Note: the PDK is modified. The flow below ran on IHP SG13G2 with a modified .lib file, in which the cells' delays, pin capacitances and power were randomly rescaled. The results are therefore not those of the original IHP SG13G2. The other PDK files (.lef, .gds, wire RC) are unchanged.

--- config.mk ---
export PLATFORM = ihp-sg13g2
export DESIGN_NAME = pll_lock_supervisor_flat
export DESIGN_NICKNAME = d
export VERILOG_FILES = /design/src/rtl/pll_lock_supervisor_pkg.sv /design/src/rtl/pll_lock_supervisor_if.sv /design/src/rtl/pll_lock_supervisor_sync_2ff.sv /design/src/rtl/pll_lock_supervisor.sv /design/src/flat_wrapper.sv
export SDC_FILE = /design/constraint.sdc
export NUM_CORES = 1
export LEC_CHECK = 0
export ABC_AREA = 1
export BUFFER_PORTS_ARGS = -buffer_cell sg13g2_buf_2
export CORE_MARGIN = 20
export CORE_UTILIZATION = 55
export CTS_CLUSTER_SIZE = 4
export DETAILED_ROUTE_END_ITERATION = 12
export LIB_FILES = /design/modified/sg13g2_stdcell_typ_1p20V_25C.lib
export PLACE_DENSITY = 0.79
export SLEW_MARGIN = 20
export SYNTH_ARGS = -nofsm -noshare
export SYNTH_HDL_FRONTEND = slang
export SYNTH_SLANG_ARGS = --single-unit
--- constraint.sdc ---
create_clock -name referenceclk_i -period 7.01 [get_ports referenceclk_i]
set_input_delay 1.402 -clock referenceclk_i [delete_from_list [all_inputs] [get_ports referenceclk_i]]
set_output_delay 1.402 -clock referenceclk_i [all_outputs]
set_load 0.1 [all_outputs]
--- src/rtl/pll_lock_supervisor_pkg.sv ---
// ============================================================================
// pll_lock_supervisor_pkg : shared widths, defaults and FSM state codes
// Revision: 1.0
// ============================================================================
`default_nettype none

package pll_lock_supervisor_pkg;

  localparam int unsigned CNT_W   = 16;
  localparam int unsigned LOSS_W  = 8;
  localparam int unsigned CNT_MAX = 65535;

  localparam int unsigned DEF_HOLD_CYCLES    = 16;
  localparam int unsigned DEF_STABLE_CYCLES  = 1024;
  localparam int unsigned DEF_TIMEOUT_CYCLES = 65535;
  localparam int unsigned DEF_MAX_RETRIES    = 3;

  localparam int unsigned STATE_W = 3;
  localparam logic [2:0] ST_PLLRST   = 3'd0;
  localparam logic [2:0] ST_WAITLOCK = 3'd1;
  localparam logic [2:0] ST_STABLE   = 3'd2;
  localparam logic [2:0] ST_RUN      = 3'd3;
  localparam logic [2:0] ST_FAULT    = 3'd4;

endpackage

`default_nettype wire

--- src/rtl/pll_lock_supervisor_if.sv ---
// ============================================================================
// pll_lock_supervisor_if : PLL-side and system-side control signals
// Revision: 1.0
// ============================================================================
`default_nettype none

interface pll_lock_supervisor_if;
  import pll_lock_supervisor_pkg::*;

  logic              lock;
  logic              relock;
  logic              pll_resetb;
  logic              pll_bypass;
  logic              sys_reset;
  logic              ready;
  logic              fault;
  logic [LOSS_W-1:0] loss_count;

  modport slave (
    input  lock, relock,
    output pll_resetb, pll_bypass, sys_reset, ready, fault, loss_count
  );

  modport master (
    output lock, relock,
    input  pll_resetb, pll_bypass, sys_reset, ready, fault, loss_count
  );

endinterface

`default_nettype wire

--- src/rtl/pll_lock_supervisor_sync_2ff.sv ---
// ============================================================================
// sync_2ff : two-flop synchroniser, asynchronous active-high reset to 0
// Revision: 1.0
// ============================================================================
`default_nettype none

module sync_2ff (
  input  wire logic clk_i,
  input  wire logic rst_i,
  input  wire logic d_i,
  output logic      q_o
);

  logic meta_q;
  logic sync_q;

  always_ff @(posedge clk_i or posedge rst_i) begin
    if (rst_i) begin
      meta_q <= 1'b0;
      sync_q <= 1'b0;
    end else begin
      meta_q <= d_i;
      sync_q <= meta_q;
    end
  end

  assign q_o = sync_q;

endmodule

`default_nettype wire

--- src/rtl/pll_lock_supervisor.sv ---
// ============================================================================
// pll_lock_supervisor : PLL reset sequencing, lock qualification, retry/fault
// Revision: 1.0
// ============================================================================
`default_nettype none

module pll_lock_supervisor
  import pll_lock_supervisor_pkg::*;
#(
  parameter int unsigned HOLD_CYCLES    = DEF_HOLD_CYCLES,
  parameter int unsigned STABLE_CYCLES  = DEF_STABLE_CYCLES,
  parameter int unsigned TIMEOUT_CYCLES = DEF_TIMEOUT_CYCLES,
  parameter int unsigned MAX_RETRIES    = DEF_MAX_RETRIES
) (
  input  wire logic                referenceclk_i,
  input  wire logic                reset_i,
  pll_lock_supervisor_if.slave     pll_if
);

  if (HOLD_CYCLES > CNT_MAX || STABLE_CYCLES > CNT_MAX || TIMEOUT_CYCLES > CNT_MAX ||
      MAX_RETRIES > CNT_MAX || MAX_RETRIES == 0) begin : g_param_check
    $fatal(1, "pll_lock_supervisor: parameter out of range");
  end

  localparam logic [CNT_W-1:0] C_HOLD    = CNT_W'(HOLD_CYCLES);
  localparam logic [CNT_W-1:0] C_STABLE  = CNT_W'(STABLE_CYCLES);
  localparam logic [CNT_W-1:0] C_TIMEOUT = CNT_W'(TIMEOUT_CYCLES);
  localparam logic [CNT_W-1:0] C_MAXRTY  = CNT_W'(MAX_RETRIES);

  logic               lock_s;
  logic [STATE_W-1:0] state_q, state_d;
  logic [CNT_W-1:0]   cnt_q, cnt_d;
  logic [CNT_W-1:0]   retry_q, retry_d;
  logic [LOSS_W-1:0]  loss_q, loss_d;
  logic               pll_resetb_q, sys_reset_q, ready_q, fault_q;
  logic               cnt_last;

  sync_2ff u_lock_sync (
    .clk_i (referenceclk_i),
    .rst_i (reset_i),
    .d_i   (pll_if.lock),
    .q_o   (lock_s)
  );

  // A value of 1 (or 0 for a zero-length parameter) marks the final cycle of a count.
  assign cnt_last = (cnt_q <= CNT_W'(1));

  always_comb begin
    state_d = state_q;
    cnt_d   = cnt_q;
    retry_d = retry_q;
    loss_d  = loss_q;
    if (pll_if.relock && (state_q != ST_FAULT)) begin
      state_d = ST_PLLRST;
      cnt_d   = C_HOLD;
    end else begin
      case (state_q)
        ST_PLLRST: begin
          if (cnt_last) begin
            state_d = ST_WAITLOCK;
            cnt_d   = C_TIMEOUT;
          end else begin
            cnt_d = cnt_q - CNT_W'(1);
          end
        end
        ST_WAITLOCK: begin
          if (lock_s) begin
            state_d = ST_STABLE;
            cnt_d   = C_STABLE;
          end else if (cnt_last) begin
            retry_d = retry_q + CNT_W'(1);
            if (retry_d == C_MAXRTY) begin
              state_d = ST_FAULT;
            end else begin
              state_d = ST_PLLRST;
              cnt_d   = C_HOLD;
            end
          end else begin
            cnt_d = cnt_q - CNT_W'(1);
          end
        end
        ST_STABLE: begin
          // A dropout only restarts qualification; it is not a failed attempt.
          if (!lock_s) begin
            state_d = ST_WAITLOCK;
            cnt_d   = C_TIMEOUT;
          end else if (cnt_last) begin
            state_d = ST_RUN;
            retry_d = '0;
          end else begin
            cnt_d = cnt_q - CNT_W'(1);
          end
        end
        ST_RUN: begin
          if (!lock_s) begin
            if (loss_q != '1) begin
              loss_d = loss_q + LOSS_W'(1);
            end
            state_d = ST_PLLRST;
            cnt_d   = C_HOLD;
          end
        end
        ST_FAULT: begin
          state_d = ST_FAULT;
        end
        default: begin
          state_d = ST_PLLRST;
          cnt_d   = C_HOLD;
        end
      endcase
    end
  end

  // Outputs are decoded from the next state so they register on the same edge as the state.
  always_ff @(posedge referenceclk_i or posedge reset_i) begin
    if (reset_i) begin
      state_q      <= ST_PLLRST;
      cnt_q        <= C_HOLD;
      retry_q      <= '0;
      loss_q       <= '0;
      pll_resetb_q <= 1'b0;
      sys_reset_q  <= 1'b1;
      ready_q      <= 1'b0;
      fault_q      <= 1'b0;
    end else begin
      state_q      <= state_d;
      cnt_q        <= cnt_d;
      retry_q      <= retry_d;
      loss_q       <= loss_d;
      pll_resetb_q <= !((state_d == ST_PLLRST) || (state_d == ST_FAULT));
      sys_reset_q  <= (state_d != ST_RUN);
      ready_q      <= (state_d == ST_RUN);
      fault_q      <= (state_d == ST_FAULT);
    end
  end

  assign pll_if.pll_resetb = pll_resetb_q;
  assign pll_if.pll_bypass = 1'b0;
  assign pll_if.sys_reset  = sys_reset_q;
  assign pll_if.ready      = ready_q;
  assign pll_if.fault      = fault_q;
  assign pll_if.loss_count = loss_q;

endmodule

`default_nettype wire

--- src/flat_wrapper.sv ---
// flat-port wrapper written by rule: the top's interface ports become plain ports
module pll_lock_supervisor_flat import pll_lock_supervisor_pkg::*;
#(
  parameter int unsigned HOLD_CYCLES    = DEF_HOLD_CYCLES,
  parameter int unsigned STABLE_CYCLES  = DEF_STABLE_CYCLES,
  parameter int unsigned TIMEOUT_CYCLES = DEF_TIMEOUT_CYCLES,
  parameter int unsigned MAX_RETRIES    = DEF_MAX_RETRIES
)
  (referenceclk_i, reset_i, pll_if_lock, pll_if_relock, pll_if_pll_resetb, pll_if_pll_bypass, pll_if_sys_reset, pll_if_ready, pll_if_fault, pll_if_loss_count);
  pll_lock_supervisor_if pll_if_i ();
  input  wire logic referenceclk_i;
  input  wire logic reset_i;
  input wire logic [$bits(pll_if_i.lock)-1:0] pll_if_lock;
  input wire logic [$bits(pll_if_i.relock)-1:0] pll_if_relock;
  output wire logic [$bits(pll_if_i.pll_resetb)-1:0] pll_if_pll_resetb;
  output wire logic [$bits(pll_if_i.pll_bypass)-1:0] pll_if_pll_bypass;
  output wire logic [$bits(pll_if_i.sys_reset)-1:0] pll_if_sys_reset;
  output wire logic [$bits(pll_if_i.ready)-1:0] pll_if_ready;
  output wire logic [$bits(pll_if_i.fault)-1:0] pll_if_fault;
  output wire logic [$bits(pll_if_i.loss_count)-1:0] pll_if_loss_count;
  assign pll_if_i.lock = pll_if_lock;
  assign pll_if_i.relock = pll_if_relock;
  assign pll_if_pll_resetb = pll_if_i.pll_resetb;
  assign pll_if_pll_bypass = pll_if_i.pll_bypass;
  assign pll_if_sys_reset = pll_if_i.sys_reset;
  assign pll_if_ready = pll_if_i.ready;
  assign pll_if_fault = pll_if_i.fault;
  assign pll_if_loss_count = pll_if_i.loss_count;
  pll_lock_supervisor #(.HOLD_CYCLES(HOLD_CYCLES), .STABLE_CYCLES(STABLE_CYCLES), .TIMEOUT_CYCLES(TIMEOUT_CYCLES), .MAX_RETRIES(MAX_RETRIES)) u_core (.referenceclk_i(referenceclk_i), .reset_i(reset_i), .pll_if(pll_if_i));
endmodule
--- ihp-sg13g2_excerpts/config.mk ---
# Some lines of ihp-sg13g2/config.mk
# A value set with ?= is a default, which the design's own settings replace.
export DONT_USE_CELLS += \
sg13g2_lgcp_1 \
sg13g2_sighold \
sg13g2_slgcp_1 \
sg13g2_dfrbp_2
export IO_PLACER_V ?= Metal2
export IO_PLACER_H ?= Metal3
export CORE_MARGIN ?= 17.5
export PLACE_DENSITY ?= 0.65
export MIN_ROUTING_LAYER    ?= Metal2
export MAX_ROUTING_LAYER    ?= Metal5
--- ihp-sg13g2_excerpts/tech.lef ---
# Some lines of ihp-sg13g2/lef/sg13g2_tech.lef
LAYER Metal2
  TYPE ROUTING ;
  DIRECTION VERTICAL ;
  PITCH 0.48 ;
  WIDTH 0.20 ;
END Metal2
LAYER Metal3
  TYPE ROUTING ;
  DIRECTION HORIZONTAL ;
  PITCH 0.42 ;
  WIDTH 0.20 ;
END Metal3
LAYER Metal4
  TYPE ROUTING ;
  DIRECTION VERTICAL ;
  PITCH 0.48 ;
  WIDTH 0.20 ;
END Metal4
LAYER Metal5
  TYPE ROUTING ;
  DIRECTION HORIZONTAL ;
  PITCH 0.42 ;
  WIDTH 0.20 ;
END Metal5
# Some lines of ihp-sg13g2/lef/sg13g2_stdcell.lef
SITE CoreSite
  CLASS CORE ;
  SIZE 0.48 BY 3.78 ;
END CoreSite
--- ihp-sg13g2_excerpts/setRC.tcl ---
# Some lines of ihp-sg13g2/setRC.tcl
# Resistance in kohm and capacitance in pF, per um of wire. Final timing uses extracted values instead.
set_layer_rc -layer Metal2 -resistance 2.53519E-03 -capacitance 1.69121E-04
set_layer_rc -layer Metal3 -resistance 1.54329E-03 -capacitance 1.82832E-04
set_layer_rc -layer Metal4 -resistance 6.31424E-04 -capacitance 1.66454E-04
set_layer_rc -layer Metal5 -resistance 6.84051E-04 -capacitance 8.57431E-05
set_wire_rc -signal -resistance 2.07259E-03 -capacitance 1.73072E-04
set_wire_rc -clock -resistance 2.48603E-03 -capacitance 1.44812E-04
--- ihp-sg13g2_excerpts/modified/cells.lib ---
/* modified .lib: these are not the original PDK's values */
/* Excerpt of the modified library that the flow read. Cells: for some kinds of gate, the type with
   the most total area after synthesis (run 1). Some cells of the worst setup path after synthesis
   (run 1) are included. Delay tables are given for some arcs of that path, cut to the rows and
   columns near its slews and loads. Of an arc's conditions, only those that set its delay on the
   path are kept. The other tables are samples, cut to their first index points. Everything else is
   left out. */
/* /design/modified/sg13g2_stdcell_typ_1p20V_25C.lib (modified) */
library (sg13g2_stdcell_typ_1p20V_25C) {
  delay_model : table_lookup;
  capacitive_load_unit (1,pf);
  leakage_power_unit : "1pW";
  time_unit : "1ns";
  voltage_unit : "1V";
  nom_voltage : 1.2;
  power_lut_template (POWER_7x7ds1) {
    variable_1 : input_transition_time;
    variable_2 : total_output_net_capacitance;
  }
  lu_table_template (TIMING_DELAY_7x7ds1) {
    variable_1 : input_net_transition;
    variable_2 : total_output_net_capacitance;
  }
  power_lut_template (passive_POWER_7x1ds1) {
    variable_1 : input_transition_time;
  }
  cell (sg13g2_a21oi_1) {
    area : 9.072;
    cell_leakage_power : 177.439;
    pin (Y) {
      direction : "output";
      function : "!((A1*A2)+B1)";
      timing () {
        related_pin : "A1";
        timing_sense : negative_unate;
        timing_type : combinational;
        cell_rise (TIMING_DELAY_7x7ds1) {
          index_1 ("0.0186, 0.0966, 0.174");
          index_2 ("0.001, 0.0234");
          values ( \
            "0.0431574, 0.164407", \
            "0.066836, 0.194269", \
            "0.0797977, 0.219376" \
          );
        }
      }
    }
    pin (A1) {
      direction : "input";
      capacitance : 0.00452088;
    }
    pin (A2) {
      direction : "input";
      capacitance : 0.00457424;
    }
    pin (B1) {
      direction : "input";
      capacitance : 0.00431743;
    }
  }
  cell (sg13g2_and2_1) {
    area : 9.072;
    cell_leakage_power : 320.631;
    pin (X) {
      direction : "output";
      function : "(A*B)";
      timing () {
        related_pin : "A";
        timing_sense : positive_unate;
        timing_type : combinational;
        cell_rise (TIMING_DELAY_7x7ds1) {
          index_1 ("0.0186, 0.0966");
          index_2 ("0.001, 0.0234");
          values ( \
            "0.0722643, 0.147239", \
            "0.107351, 0.183387" \
          );
        }
      }
    }
    pin (A) {
      direction : "input";
      capacitance : 0.00294937;
    }
    pin (B) {
      direction : "input";
      capacitance : 0.0029419;
    }
  }
  cell (sg13g2_buf_1) {
    area : 7.2576;
    cell_leakage_power : 238.285;
    pin (X) {
      direction : "output";
      function : "A";
      timing () {
        related_pin : "A";
        timing_sense : positive_unate;
        timing_type : combinational;
        cell_rise (TIMING_DELAY_7x7ds1) {
          index_1 ("0.0186, 0.0966, 0.174");
          index_2 ("0.001, 0.0234, 0.039");
          values ( \
            "0.0437368, 0.101477, 0.139824", \
            "0.0730174, 0.131321, 0.16973", \
            "0.0913334, 0.150286, 0.188622" \
          );
        }
      }
    }
    pin (A) {
      direction : "input";
      capacitance : 0.00301031;
    }
  }
  cell (sg13g2_dfrbpq_1) {
    area : 48.9888;
    cell_leakage_power : 1153.77;
    pin (Q) {
      direction : "output";
      function : "IQ";
      timing () {
        related_pin : "CLK";
        timing_sense : non_unate;
        timing_type : rising_edge;
        cell_rise (TIMING_DELAY_7x7ds1) {
          index_1 ("0.0186, 0.0966, 0.174");
          index_2 ("0.001, 0.0234, 0.039");
          values ( \
            "0.234468, 0.332334, 0.397308", \
            "0.290824, 0.389553, 0.454701", \
            "0.329328, 0.427875, 0.493007" \
          );
        }
      }
    }
    pin (CLK) {
      direction : "input";
      capacitance : 0.00365598;
      internal_power () {
        rise_power (passive_POWER_7x1ds1) {
          index_1 ("0.0186, 0.0966");
          values ( \
            "0.0082851, 0.00799537" \
          );
        }
      }
    }
    pin (D) {
      direction : "input";
      capacitance : 0.0018739;
    }
    pin (RESET_B) {
      direction : "input";
      capacitance : 0.00671439;
    }
    ff (IQ,IQN) {
      clear : "RESET_B'";
      clocked_on : "CLK";
      next_state : "D";
    }
  }
  cell (sg13g2_inv_1) {
    area : 5.4432;
    cell_leakage_power : 158.768;
    pin (Y) {
      direction : "output";
      function : "!(A)";
      timing () {
        related_pin : "A";
        timing_sense : negative_unate;
        timing_type : combinational;
        cell_rise (TIMING_DELAY_7x7ds1) {
          index_1 ("0.0186, 0.0966");
          index_2 ("0.001, 0.0234");
          values ( \
            "0.0261172, 0.107819", \
            "0.0505884, 0.161771" \
          );
        }
        cell_fall (TIMING_DELAY_7x7ds1) {
          index_1 ("0.174, 0.3294");
          index_2 ("0.001, 0.0234, 0.039");
          values ( \
            "0.0640166, 0.192907, 0.249138", \
            "0.0812395, 0.257607, 0.330147" \
          );
        }
      }
    }
    pin (A) {
      direction : "input";
      capacitance : 0.00349829;
    }
  }
  cell (sg13g2_nand2_1) {
    area : 7.2576;
    cell_leakage_power : 127.556;
    pin (Y) {
      direction : "output";
      function : "!(A*B)";
      timing () {
        related_pin : "A";
        timing_sense : negative_unate;
        timing_type : combinational;
        cell_fall (TIMING_DELAY_7x7ds1) {
          index_1 ("0.0186, 0.0966, 0.174");
          index_2 ("0.001, 0.0234, 0.039");
          values ( \
            "0.0256269, 0.105521, 0.159701", \
            "0.0449915, 0.140759, 0.19565", \
            "0.0559068, 0.171018, 0.229661" \
          );
        }
      }
      timing () {
        related_pin : "B";
        timing_sense : negative_unate;
        timing_type : combinational;
        cell_fall (TIMING_DELAY_7x7ds1) {
          index_1 ("0.174, 0.3294");
          index_2 ("0.001, 0.0234");
          values ( \
            "0.0628755, 0.166905", \
            "0.0784831, 0.210448" \
          );
        }
      }
      internal_power () {
        related_pin : "B";
        rise_power (POWER_7x7ds1) {
          index_1 ("0.0186, 0.0966");
          index_2 ("0.001, 0.0234, 0.039");
          values ( \
            "0.00113171, 0.00121731, 0.00120299", \
            "0.0010432, 0.00113833, 0.00114134" \
          );
        }
      }
    }
    pin (A) {
      direction : "input";
      capacitance : 0.00375171;
    }
    pin (B) {
      direction : "input";
      capacitance : 0.00387156;
    }
  }
  cell (sg13g2_nand3_1) {
    area : 9.072;
    pin (Y) {
      direction : "output";
      function : "!(A*B*C)";
      timing () {
        related_pin : "A";
        timing_sense : negative_unate;
        timing_type : combinational;
        cell_fall (TIMING_DELAY_7x7ds1) {
          index_1 ("0.0186, 0.0966, 0.174");
          index_2 ("0.001, 0.0234");
          values ( \
            "0.0373402, 0.153207", \
            "0.0590075, 0.184519", \
            "0.0727882, 0.21448" \
          );
        }
      }
    }
    pin (A) {
      direction : "input";
      capacitance : 0.0037437;
    }
    pin (B) {
      direction : "input";
      capacitance : 0.00391234;
    }
    pin (C) {
      direction : "input";
      capacitance : 0.00387292;
    }
  }
  cell (sg13g2_nor2_1) {
    area : 7.2576;
    cell_leakage_power : 201.504;
    pin (Y) {
      direction : "output";
      function : "!(A+B)";
    }
    pin (A) {
      direction : "input";
      capacitance : 0.00425695;
    }
    pin (B) {
      direction : "input";
      capacitance : 0.00408668;
    }
  }
  cell (sg13g2_nor3_1) {
    area : 9.072;
    pin (Y) {
      direction : "output";
      function : "!(A+B+C)";
      timing () {
        related_pin : "C";
        timing_sense : negative_unate;
        timing_type : combinational;
        cell_rise (TIMING_DELAY_7x7ds1) {
          index_1 ("0.0186, 0.0966, 0.174");
          index_2 ("0.001, 0.0234");
          values ( \
            "0.0637652, 0.296847", \
            "0.0927165, 0.330971", \
            "0.111821, 0.366151" \
          );
        }
      }
    }
    pin (A) {
      direction : "input";
      capacitance : 0.00421537;
    }
    pin (B) {
      direction : "input";
      capacitance : 0.00423116;
    }
    pin (C) {
      direction : "input";
      capacitance : 0.00405826;
    }
  }
  cell (sg13g2_o21ai_1) {
    area : 9.072;
    cell_leakage_power : 178.562;
    pin (Y) {
      direction : "output";
      function : "!((A1+A2)*B1)";
      timing () {
        related_pin : "A1";
        timing_sense : negative_unate;
        timing_type : combinational;
        cell_rise (TIMING_DELAY_7x7ds1) {
          index_1 ("0.0186, 0.0966");
          index_2 ("0.001, 0.0234, 0.039");
          values ( \
            "0.062831, 0.210209, 0.311125", \
            "0.0896274, 0.24067, 0.341852" \
          );
        }
      }
      internal_power () {
        related_pin : "B1";
        rise_power (POWER_7x7ds1) {
          index_1 ("0.0186, 0.0966, 0.174");
          index_2 ("0.001, 0.0234");
          values ( \
            "0.00157079, 0.00204713", \
            "0.00142854, 0.00182821", \
            "0.00156606, 0.00169404" \
          );
        }
      }
    }
    pin (A1) {
      direction : "input";
      capacitance : 0.00421444;
    }
    pin (A2) {
      direction : "input";
      capacitance : 0.00417575;
    }
    pin (B1) {
      direction : "input";
      capacitance : 0.00401204;
    }
  }
  cell (sg13g2_tielo) {
    area : 7.2576;
    cell_leakage_power : 152.719;
    pin (L_LO) {
      direction : "output";
      function : "0";
    }
  }
  cell (sg13g2_xnor2_1) {
    area : 14.5152;
    cell_leakage_power : 370.057;
    pin (Y) {
      direction : "output";
      function : "!(A^B)";
      timing () {
        related_pin : "B";
        timing_sense : positive_unate;
        timing_type : combinational;
        when : "A";
        cell_fall (TIMING_DELAY_7x7ds1) {
          index_1 ("0.0186, 0.0966, 0.174");
          index_2 ("0.001, 0.0234");
          values ( \
            "0.101435, 0.230098", \
            "0.146581, 0.278646", \
            "0.175895, 0.309591" \
          );
        }
      }
    }
    pin (A) {
      direction : "input";
      capacitance : 0.0062964;
    }
    pin (B) {
      direction : "input";
      capacitance : 0.00569891;
    }
  }
}
(results with the modified .lib)
Cells and area after synthesis (run 1), for the excerpt's cell types
- instances and area (library cell ; count ; area (um2)):
    dfrbpq_1 ; 48 ; 2351.5
    nand2_1 ; 86 ; 624.2
    nand3_1 ; 37 ; 335.7
    o21ai_1 ; 35 ; 317.5
    inv_1 ; 51 ; 277.6
    a21oi_1 ; 25 ; 226.8
    nor2_1 ; 21 ; 152.4
    xnor2_1 ; 6 ; 87.1
    nor3_1 ; 5 ; 45.4
    buf_1 ; 6 ; 43.5
    and2_1 ; 3 ; 27.2
    tielo ; 1 ; 7.3
    other types (15) ; 61 ; 671.3
    all cells ; 385 ; 5167.4

Slew, load and delay along the worst setup path after synthesis (run 1)
OpenSTA, ideal clock, no wires.
- kind: input -> register
- arrival at the input port: 1.4020 ns
- arcs (library cell ; timing arc ; edges ; slew at the input (ns) ; fanout ; output load (pF) ; arc delay (ns)):
    nor2_1 ; B -> Y ; fall -> rise ; 0.0000 ; 3 ; 0.0114 ; 0.1043
    inv_1 ; A -> Y ; rise -> fall ; 0.1973 ; 2 ; 0.0079 ; 0.1085
    nor3_1 ; C -> Y ; fall -> rise ; 0.0785 ; 3 ; 0.0123 ; 0.2055
    nand2_1 ; B -> Y ; rise -> fall ; 0.2256 ; 2 ; 0.0091 ; 0.1091
    inv_1 ; A -> Y ; fall -> rise ; 0.0742 ; 2 ; 0.0076 ; 0.0738
    nand3_1 ; A -> Y ; rise -> fall ; 0.0622 ; 2 ; 0.0097 ; 0.0964
    nor2b_1 ; A -> Y ; fall -> rise ; 0.1610 ; 2 ; 0.0096 ; 0.1524
    nand2_1 ; A -> Y ; rise -> fall ; 0.1371 ; 1 ; 0.0057 ; 0.0728
    xnor2_1 ; B -> Y ; fall -> fall ; 0.1057 ; 1 ; 0.0019 ; 0.1553
- arrival time: 2.4800 ns
- data required time: 6.7662 ns
- slack: 4.2863 ns

(results with the modified .lib)
==> results.md, run 1 <==
- Nets@finish: 425
- Max-fanout violation count: 0
- First-pass GRT wire length: 13.7 mm
- Hold-fix buffers, CTS: 0
- Total number of vias: 2506
- Initial antenna violation count: 0
- Minimum clock period: 2.57 ns
- Unrepaired setup endpoints after global routing: no
- Routed WL per cell: 20.0 microns
- Mapped Area: 5170 sq um
- CP startpoint: pll_if_relock
- CTS H-tree depth: 3
- Worst-Margin Slew: 0.370 ns
- Worst R2R Setup Slack: 4.48 ns
- Syn_nets: 389
- Final period utilization: 36.7%
- Post-CTS setup buffer count: 0
- Endpoint class of the critical path: flip-flop
- Number of global-route vias before repair: 2438
- Tap Cells: 0
- Setup TNS Final: 0 ns
- Root Buffer: buf_4
- Layout area overhead: 6.07%
- Placed cells: 410
- Total gr overflow: 0
- Full die area: 18700 sq um
- Number of inserted diodes: 0
- Post-route insts no fill: 419
- Worst-path clk slew: 0.04 ns
- Final hold violation count: 0
- Outcome: finished, final reports clean
- Seq/Total Area, Yosys: 45.5%
- P_leak: 562 nW
- Final Max Slew Viols: 0
- CTS buffer count: 9
- Reg2Reg Depth: 15
- Drt first-iter violations: 132
- Area contributors post-synth: dfrbpq_1 46%, nand2_1 12%, nand3_1 6.5%
- Initial Utilization: 59.0%
- Share of cells above drive strength 1: 10.7%
- Cell Rows: 24
- Synth area leader: dfrbpq_1
- Total track usage: 6.15%
- Post-CTS Resized: 0
- Initial DRT Pass Iterations: 4
- Arr. time, crit path: 2.60 ns
- MaxCap Viol Count: 0
- DRC viols: 0
- Port buffer count: 15
- Final setup fails: 0
- CTS tree: built
- CP required: 7.04 ns
- Clk_skew: 0.00441 ns
- Fmax: 389 MHz
- Setup Crit Path Kind: in2reg
- Average vias per placed instance: 5.98
- Gpl congestion: 0.502
- Clock latency on the worst-skew pair: 0.22 ns
- Reg-to-Reg Start: u_core.cnt_q[0]$_DFFE_PP0P_
- Cells after synthesis: 385
- PD cells: 127 nW/um^2
- Pin count of the biggest net entering global routing: 9
- CP max FO: 3
- WHS Path Cells: 0
- Yosys warns: 1
- Worst Hold Launch: u_core.u_lock_sync.meta_q$_DFF_PP0_
- Final wirelength: 8.36 mm
- Core Region: 8750 sq um
- Relative slew slack: 85.2%
- Mean Syn Cell Area: 13.4 sq um
- Die Wd: 137 microns
- Post-DP HPWL: 6.56 mm
- # IOs: 17
- Worst ir drop on vdd: 1080 uV
- Die height: 137 microns
- Seq cells post-synth: 48
- Routed Antenna Nets: 0
- Sink Count: 48
- Setup crit start kind: primary input
- Hold crit path type: reg2reg
- Clock tree buffer depth: 2
- Distinct cell type count after synthesis: 27
- Post-synth top area share: 45.5%
[through the flow]
stage	hold WS (ns)	utilization (%)	setup slack [ns]	cell area, sq um	power (mW)
finish	0.308	62.6	4.44	5480	0.694
floorplan	0.282	-	3.77	5170	0.536
detailed placement	0.288	61.1	4.21	5350	0.581
global route	0.324	62.6	4.23	5480	0.736
global placement	0.287	61.1	4.25	5350	0.575
CTS	0.307	62.6	4.44	5480	0.696
[final timing paths]
| check | end |
|---|---|
| hold reg to reg | u_core.u_lock_sync.q_o$_DFF_PP0_ |
| min in group asynchronous | u_core.cnt_q[2]$_DFFE_PP0P_ |
| hold / removal | u_core.u_lock_sync.q_o$_DFF_PP0_ |
| setup / recovery | u_core.pll_if.loss_count[4]$_DFFE_PP0P_ |
| setup reg to reg | u_core.retry_q[11]$_DFFE_PP0P_ |
| max in group asynchronous | u_core.retry_q[2]$_DFFE_PP0P_ |
[synthesized netlist by cell type (all sizes together)]
cell type	instances
nor3	5
dfrbpq	48
a21o	4
a21oi	25
buf	9
nand2b	9
xnor2	6
xor2	2
and2	3
inv	53
nand3b	3
nand3	37
nor2	27
o21ai	35
a221oi	1
nor4	2
nand2	98
tielo	1
nand4	11
nor2b	6
[state kept, by name, summed over array words and instances, names as in the netlist]
name,count
u_core.retry_q,16
u_core.pll_if.fault,1
u_core.u_lock_sync.meta_q,1
u_core.cnt_q,16
u_core.pll_if.loss_count,8
u_core.pll_if.ready,1
u_core.u_lock_sync.q_o,1
u_core.pll_if.sys_reset,1
u_core.pll_if.pll_resetb,1
u_core.state_q,2
[report_power, final]
| part | switching [mW] | internal, mW |
|---|---|---|
| Sequential | 0.0428 | 0.329 |
| Clock | 0.0684 | 0.0446 |
| Combinational | 0.153 | 0.0557 |
[layout make-up]
cell class / count / area, sq um
tie: 1 / 7.26
inverter: 53 / 292
timing repair buffer: 34 / 274
multi-input combinational: 274 / 2430
clock buffer: 9 / 131
fill: 464 / 3270
sequential: 48 / 2350
[cells in the final DEF (no fill, tap or decap), types with 9 or more instances in the layout]
cell,netlist,layout
nand4_1,11,11
nand2_1,86,86
nand2b_1,9,9
nand3_1,37,37
dfrbpq_1,48,48
buf_4,1,9
buf_1,6,19
o21ai_1,35,35
nand2_2,12,12
buf_2,1,15
a21oi_1,25,25
nor2_1,21,21
inv_1,51,51
[cell families (layout without fill, tap and decap cells)]
logic type             count (synthesis)  count (layout)  synth area share, %
AND/OR/NAND/NOR                      201             201                 32.9
XOR/XNOR                               8               8                 2.25
AO/OA/AOI/OAI                         65              65                 11.8
buffers and inverters                 62              96                 7.41
flip-flops                            48              48                 45.5
other                                  1               1                0.140
[per-layer routing]
metal / track usage, % / up-vias / routed length (microns)
Metal5: 0 / - / 0
Metal3: 10.0 / 33 / 3880
Metal4: 0.122 / 0 / 152
Metal1: - / 1358 / -
Metal2: 15.1 / 1115 / 4340
[worst max-delay path, stage by stage]
cell,delay (ns)
buf_2,0.06
nor2_1,0.13
inv_1,0.11
nor3_1,0.23
nand2_1,0.12
inv_1,0.09
nand3_1,0.11
nor2b_1,0.15
nand2_1,0.08
xnor2_1,0.13
Note: power is estimated with default switching activity, not from simulation.
==> run 2, diff against run 1 <==
Clock period 7.01 ns to 2.65 ns, I/O delays scaled along.
(results with the modified .lib)
==> run 2 against run 1 <==
Highest routed layer unchanged. Non-clock buffer count is 5 higher. Clock skew is 0.0013 ns higher. Critical endpoint is now u_core.cnt_q[4]$_DFFE_PP1P_. Routed wire length is 1.2% higher. Sequential share of layout area is 0.35 points lower. Global-route usage is 0.074 points higher. Worst hold slack worse by 0.0069 ns.
==> results.md, run 2 (synthesis gave the netlist of run 1 again) <==
- Core Region: 8750 sq um
- # IOs: 17
- Tap Cells: 0
- Average vias per placed instance: 6.08
- Routed Antenna Nets: 0
- Setup crit start kind: flip-flop
- Final period utilization: 91.1%
- Full die area: 18700 sq um
- Metal4 wire len: 272 microns
- Final wirelength: 8.46 mm
- Metal3 WL post-DR: 3.96 mm
- Reg-to-Reg Start: u_core.retry_q[0]$_DFFE_PP0P_
- Relative slew slack: 80.7%
- Gpl congestion: 0.491
- Port buffer count: 15
- Total track usage: 6.23%
- Leading cell type in the layout, fill and taps excluded: nand2_1
- Pin count of the biggest net entering global routing: 9
- Post-DP HPWL: 6.58 mm
- Layout area overhead: 7.20%
- Post-route insts no fill: 424
- Initial DRT Pass Iterations: 4
- Worst-path clk slew: 0.05 ns
- Initial Utilization: 59.0%
- Number of global-route vias before repair: 2480
- Fin area: 5540 sq um
- CP required: 2.69 ns
- Total number of vias: 2580
- Share of cells above drive strength 1: 12.5%
- Root Buffer: buf_4
- Worst ir drop on vdd: 3550 uV
- Worst slack at placement: 0.154 ns
- Sink Count: 48
- CTS H-tree depth: 3
- Cell Rows: 24
- Final setup fails: 0
- Final core occ: 63.3%
- Reg2Reg Depth: 17
- Total gr overflow: 0
- Endpoint class of the critical path: flip-flop
- Max-fanout violation count: 0
- Clock tree buffer depth: 2
- Post-placement cell area: 5380 sq um
- Nets@finish: 430
- CTS tree: built
- WHS Endpoint: u_core.u_lock_sync.q_o$_DFF_PP0_
- Number of inserted diodes: 0
- P_leak: 541 nW
- Placed cells: 413
- Die Wd: 137 microns
- Outcome: finished, final reports clean
- Commonest cells after routing, fill and taps aside: 86 x nand2_1, 51 x inv_1, 45 x dfrbpq_1
- CP max FO: 8
- Setup TNS Final: 0 ns
- Drt first-iter violations: 115
- CTS buffer count: 9
- Metal2 WL: 4.23 mm
- Hold-fix buffers, CTS: 0
- Final Max Slew Viols: 0
- Die height: 137 microns
- Initial antenna violation count: 0
- FILL cells: 467
- Worst R2R Setup Slack: 0.23 ns
- Hold crit path type: reg2reg
- First-pass GRT wire length: 13.8 mm
- Fmax: 414 MHz
- Setup Crit Path Kind: reg2reg
- Arr. time, crit path: 2.46 ns
- Clk_skew: 0.00572 ns
- WHS Path Cells: 0
- Clock latency on the worst-skew pair: 0.22 ns
- Worst Hold Launch: u_core.u_lock_sync.meta_q$_DFF_PP0_
- DRC viols: 0
- Routed WL per cell: 20.0 microns
- MaxCap Viol Count: 0
- PD cells: 334 nW/um^2
- Worst-Margin Slew: 0.485 ns
- Final worst setup slack: 0.235 ns
- Final hold violation count: 0
- Reg2reg end: u_core.cnt_q[4]$_DFFE_PP1P_
- Minimum clock period: 2.42 ns
## run 2: cell types whose count changed in the layout (fill, tap and decap cells not counted)
cell      previous run  this run
dfrbpq_2             0         3
dfrbpq_1            48        45
nor2_1              21        20
buf_1               19        20
buf_4                9        10
nor2_2               6         7
buf_2               15        18
## run 2: power by group
group / total (mW) / switching, mW / internal (mW)
sequential: 0.983 / 0.111 / 0.872
clock: 0.298 / 0.179 / 0.118
combinational: 0.567 / 0.417 / 0.150
total: 1.85 / 0.707 / 1.14
## run 2: through the flow
| step | power [mW] | hold slack [ns] |
|---|---|---|
| finish | 1.85 | 0.301 |
| global route | 1.95 | 0.305 |
| CTS | 1.85 | 0.302 |
| detailed placement | 1.54 | 0.285 |
| global placement | 1.53 | 0.285 |
| floorplan | 1.42 | 0.282 |
## run 2: area by class of cell
cell class / instances / area [sq um] / area share (%)
Inverter: 53 / 292 / 5.27
Multi-Input combinational cell: 274 / 2430 / 43.9
Tie cell: 1 / 7.26 / 0.131
Clock buffer: 9 / 131 / 2.36
Timing Repair Buffer: 39 / 323 / 5.83
Sequential cell: 48 / 2360 / 42.5
## run 2: critical path, stage by stage, from the launching register on
cell and delay (ns):
dfrbpq_2 0.34, nand3_1 0.14, nor2_2 0.15, nand4_1 0.20, nor2_2 0.13, nand4_1 0.10
buf_2 0.11, nor2_2 0.07, nand3_1 0.12, nand2_1 0.08, nor2b_2 0.13, nand3_1 0.11
nand2_1 0.06, nand2_2 0.13, nand2_2 0.10, buf_2 0.17, nand2_2 0.06, nand2_1 0.04
## run 2: worst max-delay path by stage
stage                                              from                           to  cells past startpoint
final                     u_core.retry_q[0]$_DFFE_PP0P_  u_core.cnt_q[4]$_DFFE_PP1P_                     17
after global routing      u_core.retry_q[0]$_DFFE_PP0P_  u_core.cnt_q[4]$_DFFE_PP1P_                     17
after CTS                 u_core.retry_q[0]$_DFFE_PP0P_  u_core.cnt_q[4]$_DFFE_PP1P_                     16
after detailed placement  u_core.retry_q[0]$_DFFE_PP0P_  u_core.cnt_q[4]$_DFFE_PP1P_                     16
after global placement    u_core.retry_q[0]$_DFFE_PP0P_  u_core.cnt_q[0]$_DFFE_PP0P_                     16
after floorplan                                 reset_i  u_core.cnt_q[0]$_DFFE_PP0P_                      1
## run 2: what timing repair did
action / CTS / global route
gates resized for setup: 0 / 4
hold endpoints to repair: 0 / 0
setup buffers: 0 / 2
endpoints found under the setup margin: 0 / 14
## run 2: layer usage
metal / up-vias / GRT usage (%) / part of all wire, %
Metal3: 61 / 10.4 / 47
Metal5: - / 0 / 0
Metal1: 1368 / - / -
Metal4: 0 / 0.0489 / 3.2
Metal2: 1151 / 15.1 / 50
==> run 3, diff against run 2 <==
Settings changed: ABC_AREA 1 to default.
(results with the modified .lib)
==> run 3 against run 2 <==
Sequential share of layout area increased by 0.54 points. Sequential power is 5.7% lower. Die area rose by 0.25%. Highest routed layer unchanged. Count of clock-buffer cells in the layout stayed put. Combinational power grew 13%. Synthesized area grew 0.35%. Via count is 0.35% lower. Register-to-register slack gained 0.33 ns.
==> results.md, run 3 <==
- Average vias per placed instance: 6.64
- Clk_skew: 0.0133 ns
- Commonest cells in the netlist: 65 x o21ai_1, 48 x dfrbpq_1, 33 x nand2_1
- Total number of vias: 2571
- Die Wd: 137 microns
- Sw frac: 39.5%
- Initial Utilization: 59.2%
- Clock latency on the worst-skew pair: 0.22 ns
- Full die area: 18800 sq um
- Worst-path clk slew: 0.04 ns
- Routed WL per cell: 23.2 microns
- Final setup fails: 0
- Gpl congestion: 0.513
- Ys flop type: dfrbpq_1
- Cell repeated most along the worst path: nand3_1
- Setup crit start kind: flip-flop
- Endpoint class of the critical path: flip-flop
- Root Buffer: buf_4
- Share of cells above drive strength 1: 9.04%
- MaxCap Viol Count: 0
- First-pass GRT wire length: 15.2 mm
- Mean Syn Cell Area: 14.7 sq um
- Worst slack at placement: 0.567 ns
- CP max FO: 8
- Cell Rows: 24
- Unrepaired setup endpoints after global routing: no
- Max incr delay on CP: 0.33 ns
- Register Area: 2350 sq um
- Nets@finish: 393
- DRC viols: 0
- Final period utilization: 78.7%
- Synth area leader: dfrbpq_1
- P_leak: 573 nW
- Tap Cells: 0
- Layout area overhead: 5.25%
- Hold-fix buffers, CTS: 0
- Clock tree buffer depth: 2
- Worst ir drop on vdd: 2600 uV
- Die height: 137 microns
- Initial DRT Pass Iterations: 4
- Clock power share: 16.2%
- Final hold violation count: 0
- Routed Antenna Nets: 0
- CP delay by family, top: simple AND/OR/NAND/NOR gates
- Leading cell type in the layout, fill and taps excluded: o21ai_1
- Yosys warns: 1
- Initial antenna violation count: 0
- Post-synth top area share: 45.3%
- P_sw: 0.741 mW
- Worst-Margin Slew: 0.471 ns
- P_int: 1.13 mW
- Footprint of the multi-input gates: 2590 sq um
- CP required: 2.67 ns
- Setup TNS Final: 0 ns
- Syn_nets: 356
- Post-CTS Resized: 0
- Outcome: finished, final reports clean
- Post-CTS setup buffer count: 0
- Hold crit path type: reg2reg
- Total gr overflow: 0
- Setup Crit Path Kind: reg2reg
- Pin count of the biggest net entering global routing: 9
- Most numerous cell in the Yosys netlist: o21ai_1
- Commonest cells after routing, fill and taps aside: 65 x o21ai_1, 48 x dfrbpq_1, 33 x nand2_1
- CTS H-tree depth: 3
- Seq cells post-synth: 48
- Area contributors post-synth: dfrbpq_1 45%, o21ai_1 11%, nand2_1 4.6%
- Relative slew slack: 81.2%
- Minimum clock period: 2.09 ns
- Slowest cell on the critical path: dfrbpq_1
- Core Region: 8750 sq um
- Critical-path cell list: nor4_2 -> buf_1 -> nand3_1 -> nor2_2 -> nand3_1 -> nor2_2 -> buf_1 -> nand3_1 -> o21ai_1
- Logic pwr share: 34.2%
- Max-fanout violation count: 0
- Final wirelength: 8.99 mm
- # IOs: 17
- Port buffer count: 15
- Reg power frac: 49.5%
- PD cells: 343 nW/um^2
- Seq/Total Area, Yosys: 45.3%
- Number of global-route vias before repair: 2558
- Mapped Area: 5190 sq um
- CTS buffer count: 9
- Drt first-iter violations: 176
- Post-DP HPWL: 6.83 mm
- Cells after synthesis: 352
- Arr. time, crit path: 2.11 ns
- Worst Path Buf+Inv: 2
- Final worst setup slack: 0.565 ns
- Distinct cell type count after synthesis: 36
- Final Max Slew Viols: 0
- Worst R2R Setup Slack: 0.56 ns
- Fmax: 480 MHz
- FILL cells: 451
- Number of inserted diodes: 0
- Total track usage: 6.73%
- Sink Count: 48
- CTS tree: built
==> run 3: cell count changes in the layout (fill, tap and decap cells not counted), sizes merged, moves of 5 or more <==
cell	delta
nor3	+23
nor2	+7
and2	+6
nor4	+5
nand2	-65
or2	+11
nand3	-23
nand2b	-6
o21ai	+30
inv	-44
nor2b	+6
==> run 3: power groups by stage <==
stage	registers [mW]	clock network, mW	logic [mW]
2_1_floorplan	0.952	0	0.494
3_5_place_dp	0.937	0	0.627
3_3_place_gp	0.936	0	0.618
5_1_grt	0.937	0.341	0.702
6_report	0.927	0.304	0.642
4_1_cts	0.927	0.311	0.630
==> run 3: routing by layer <==
| metal | wire (microns) | global-route usage [%] | vias to the layer above | part of all wire (%) |
|---|---|---|---|---|
| Metal5 | 0 | 0 | - | 0 |
| Metal4 | 486 | 0.122 | 0 | 5.4 |
| Metal3 | 4210 | 11.0 | 87 | 47 |
| Metal2 | 4290 | 16.4 | 1139 | 48 |
| Metal1 | - | - | 1345 | - |
==> run 3: area by class of cell <==
type	count	area share (%)
multi-input cells	278	47.4
flip-flops and latches	48	43.1
repair buffers	42	6.08
clock buffers	9	2.39
inverters	9	0.898
tie cells	1	0.133
==> run 3: logic make-up after synthesis <==
| group | after synthesis | synth area share, % |
|---|---|---|
| and+or+nand+nor | 171 | 29.8 |
| muxes | 1 | 0.350 |
| xor gates and xnor gates | 6 | 1.68 |
| buffers and inverters | 25 | 4.62 |
| DFF | 48 | 45.3 |
| AOI/OAI and AO/OA | 100 | 18.1 |
| other | 1 | 0.140 |
==> run 3: path summary, 6_finish.rpt <==
| kind | from | endpoint | depth (start not counted) |
|---|---|---|---|
| max | u_core.cnt_q[7]$_DFFE_PP0P_ | u_core.retry_q[9]$_DFFE_PP0P_ | 9 |
| min | u_core.u_lock_sync.meta_q$_DFF_PP0_ | u_core.u_lock_sync.q_o$_DFF_PP0_ | 0 |
| max reg2reg | u_core.cnt_q[7]$_DFFE_PP0P_ | u_core.retry_q[9]$_DFFE_PP0P_ | 9 |
| min reg2reg | u_core.u_lock_sync.meta_q$_DFF_PP0_ | u_core.u_lock_sync.q_o$_DFF_PP0_ | 0 |
| max in group asynchronous | reset_i | u_core.cnt_q[7]$_DFFE_PP0P_ | 4 |
| min in group asynchronous | reset_i | u_core.pll_if.sys_reset$_DFF_PP1_ | 2 |
==> run 3: metrics by stage <==
stage / util [%] / power (mW) / instances / cell area (sq um) / hold WS (ns)
2_1_floorplan: - / 1.45 / 352 / 5190 / 0.282
3_3_place_gp: 60.9 / 1.55 / 378 / 5330 / 0.290
3_5_place_dp: 60.9 / 1.56 / 378 / 5330 / 0.287
4_1_cts: 62.4 / 1.87 / 387 / 5460 / 0.306
5_1_grt: 62.4 / 1.98 / 387 / 5460 / 0.317
6_report: 62.4 / 1.87 / 387 / 5460 / 0.303
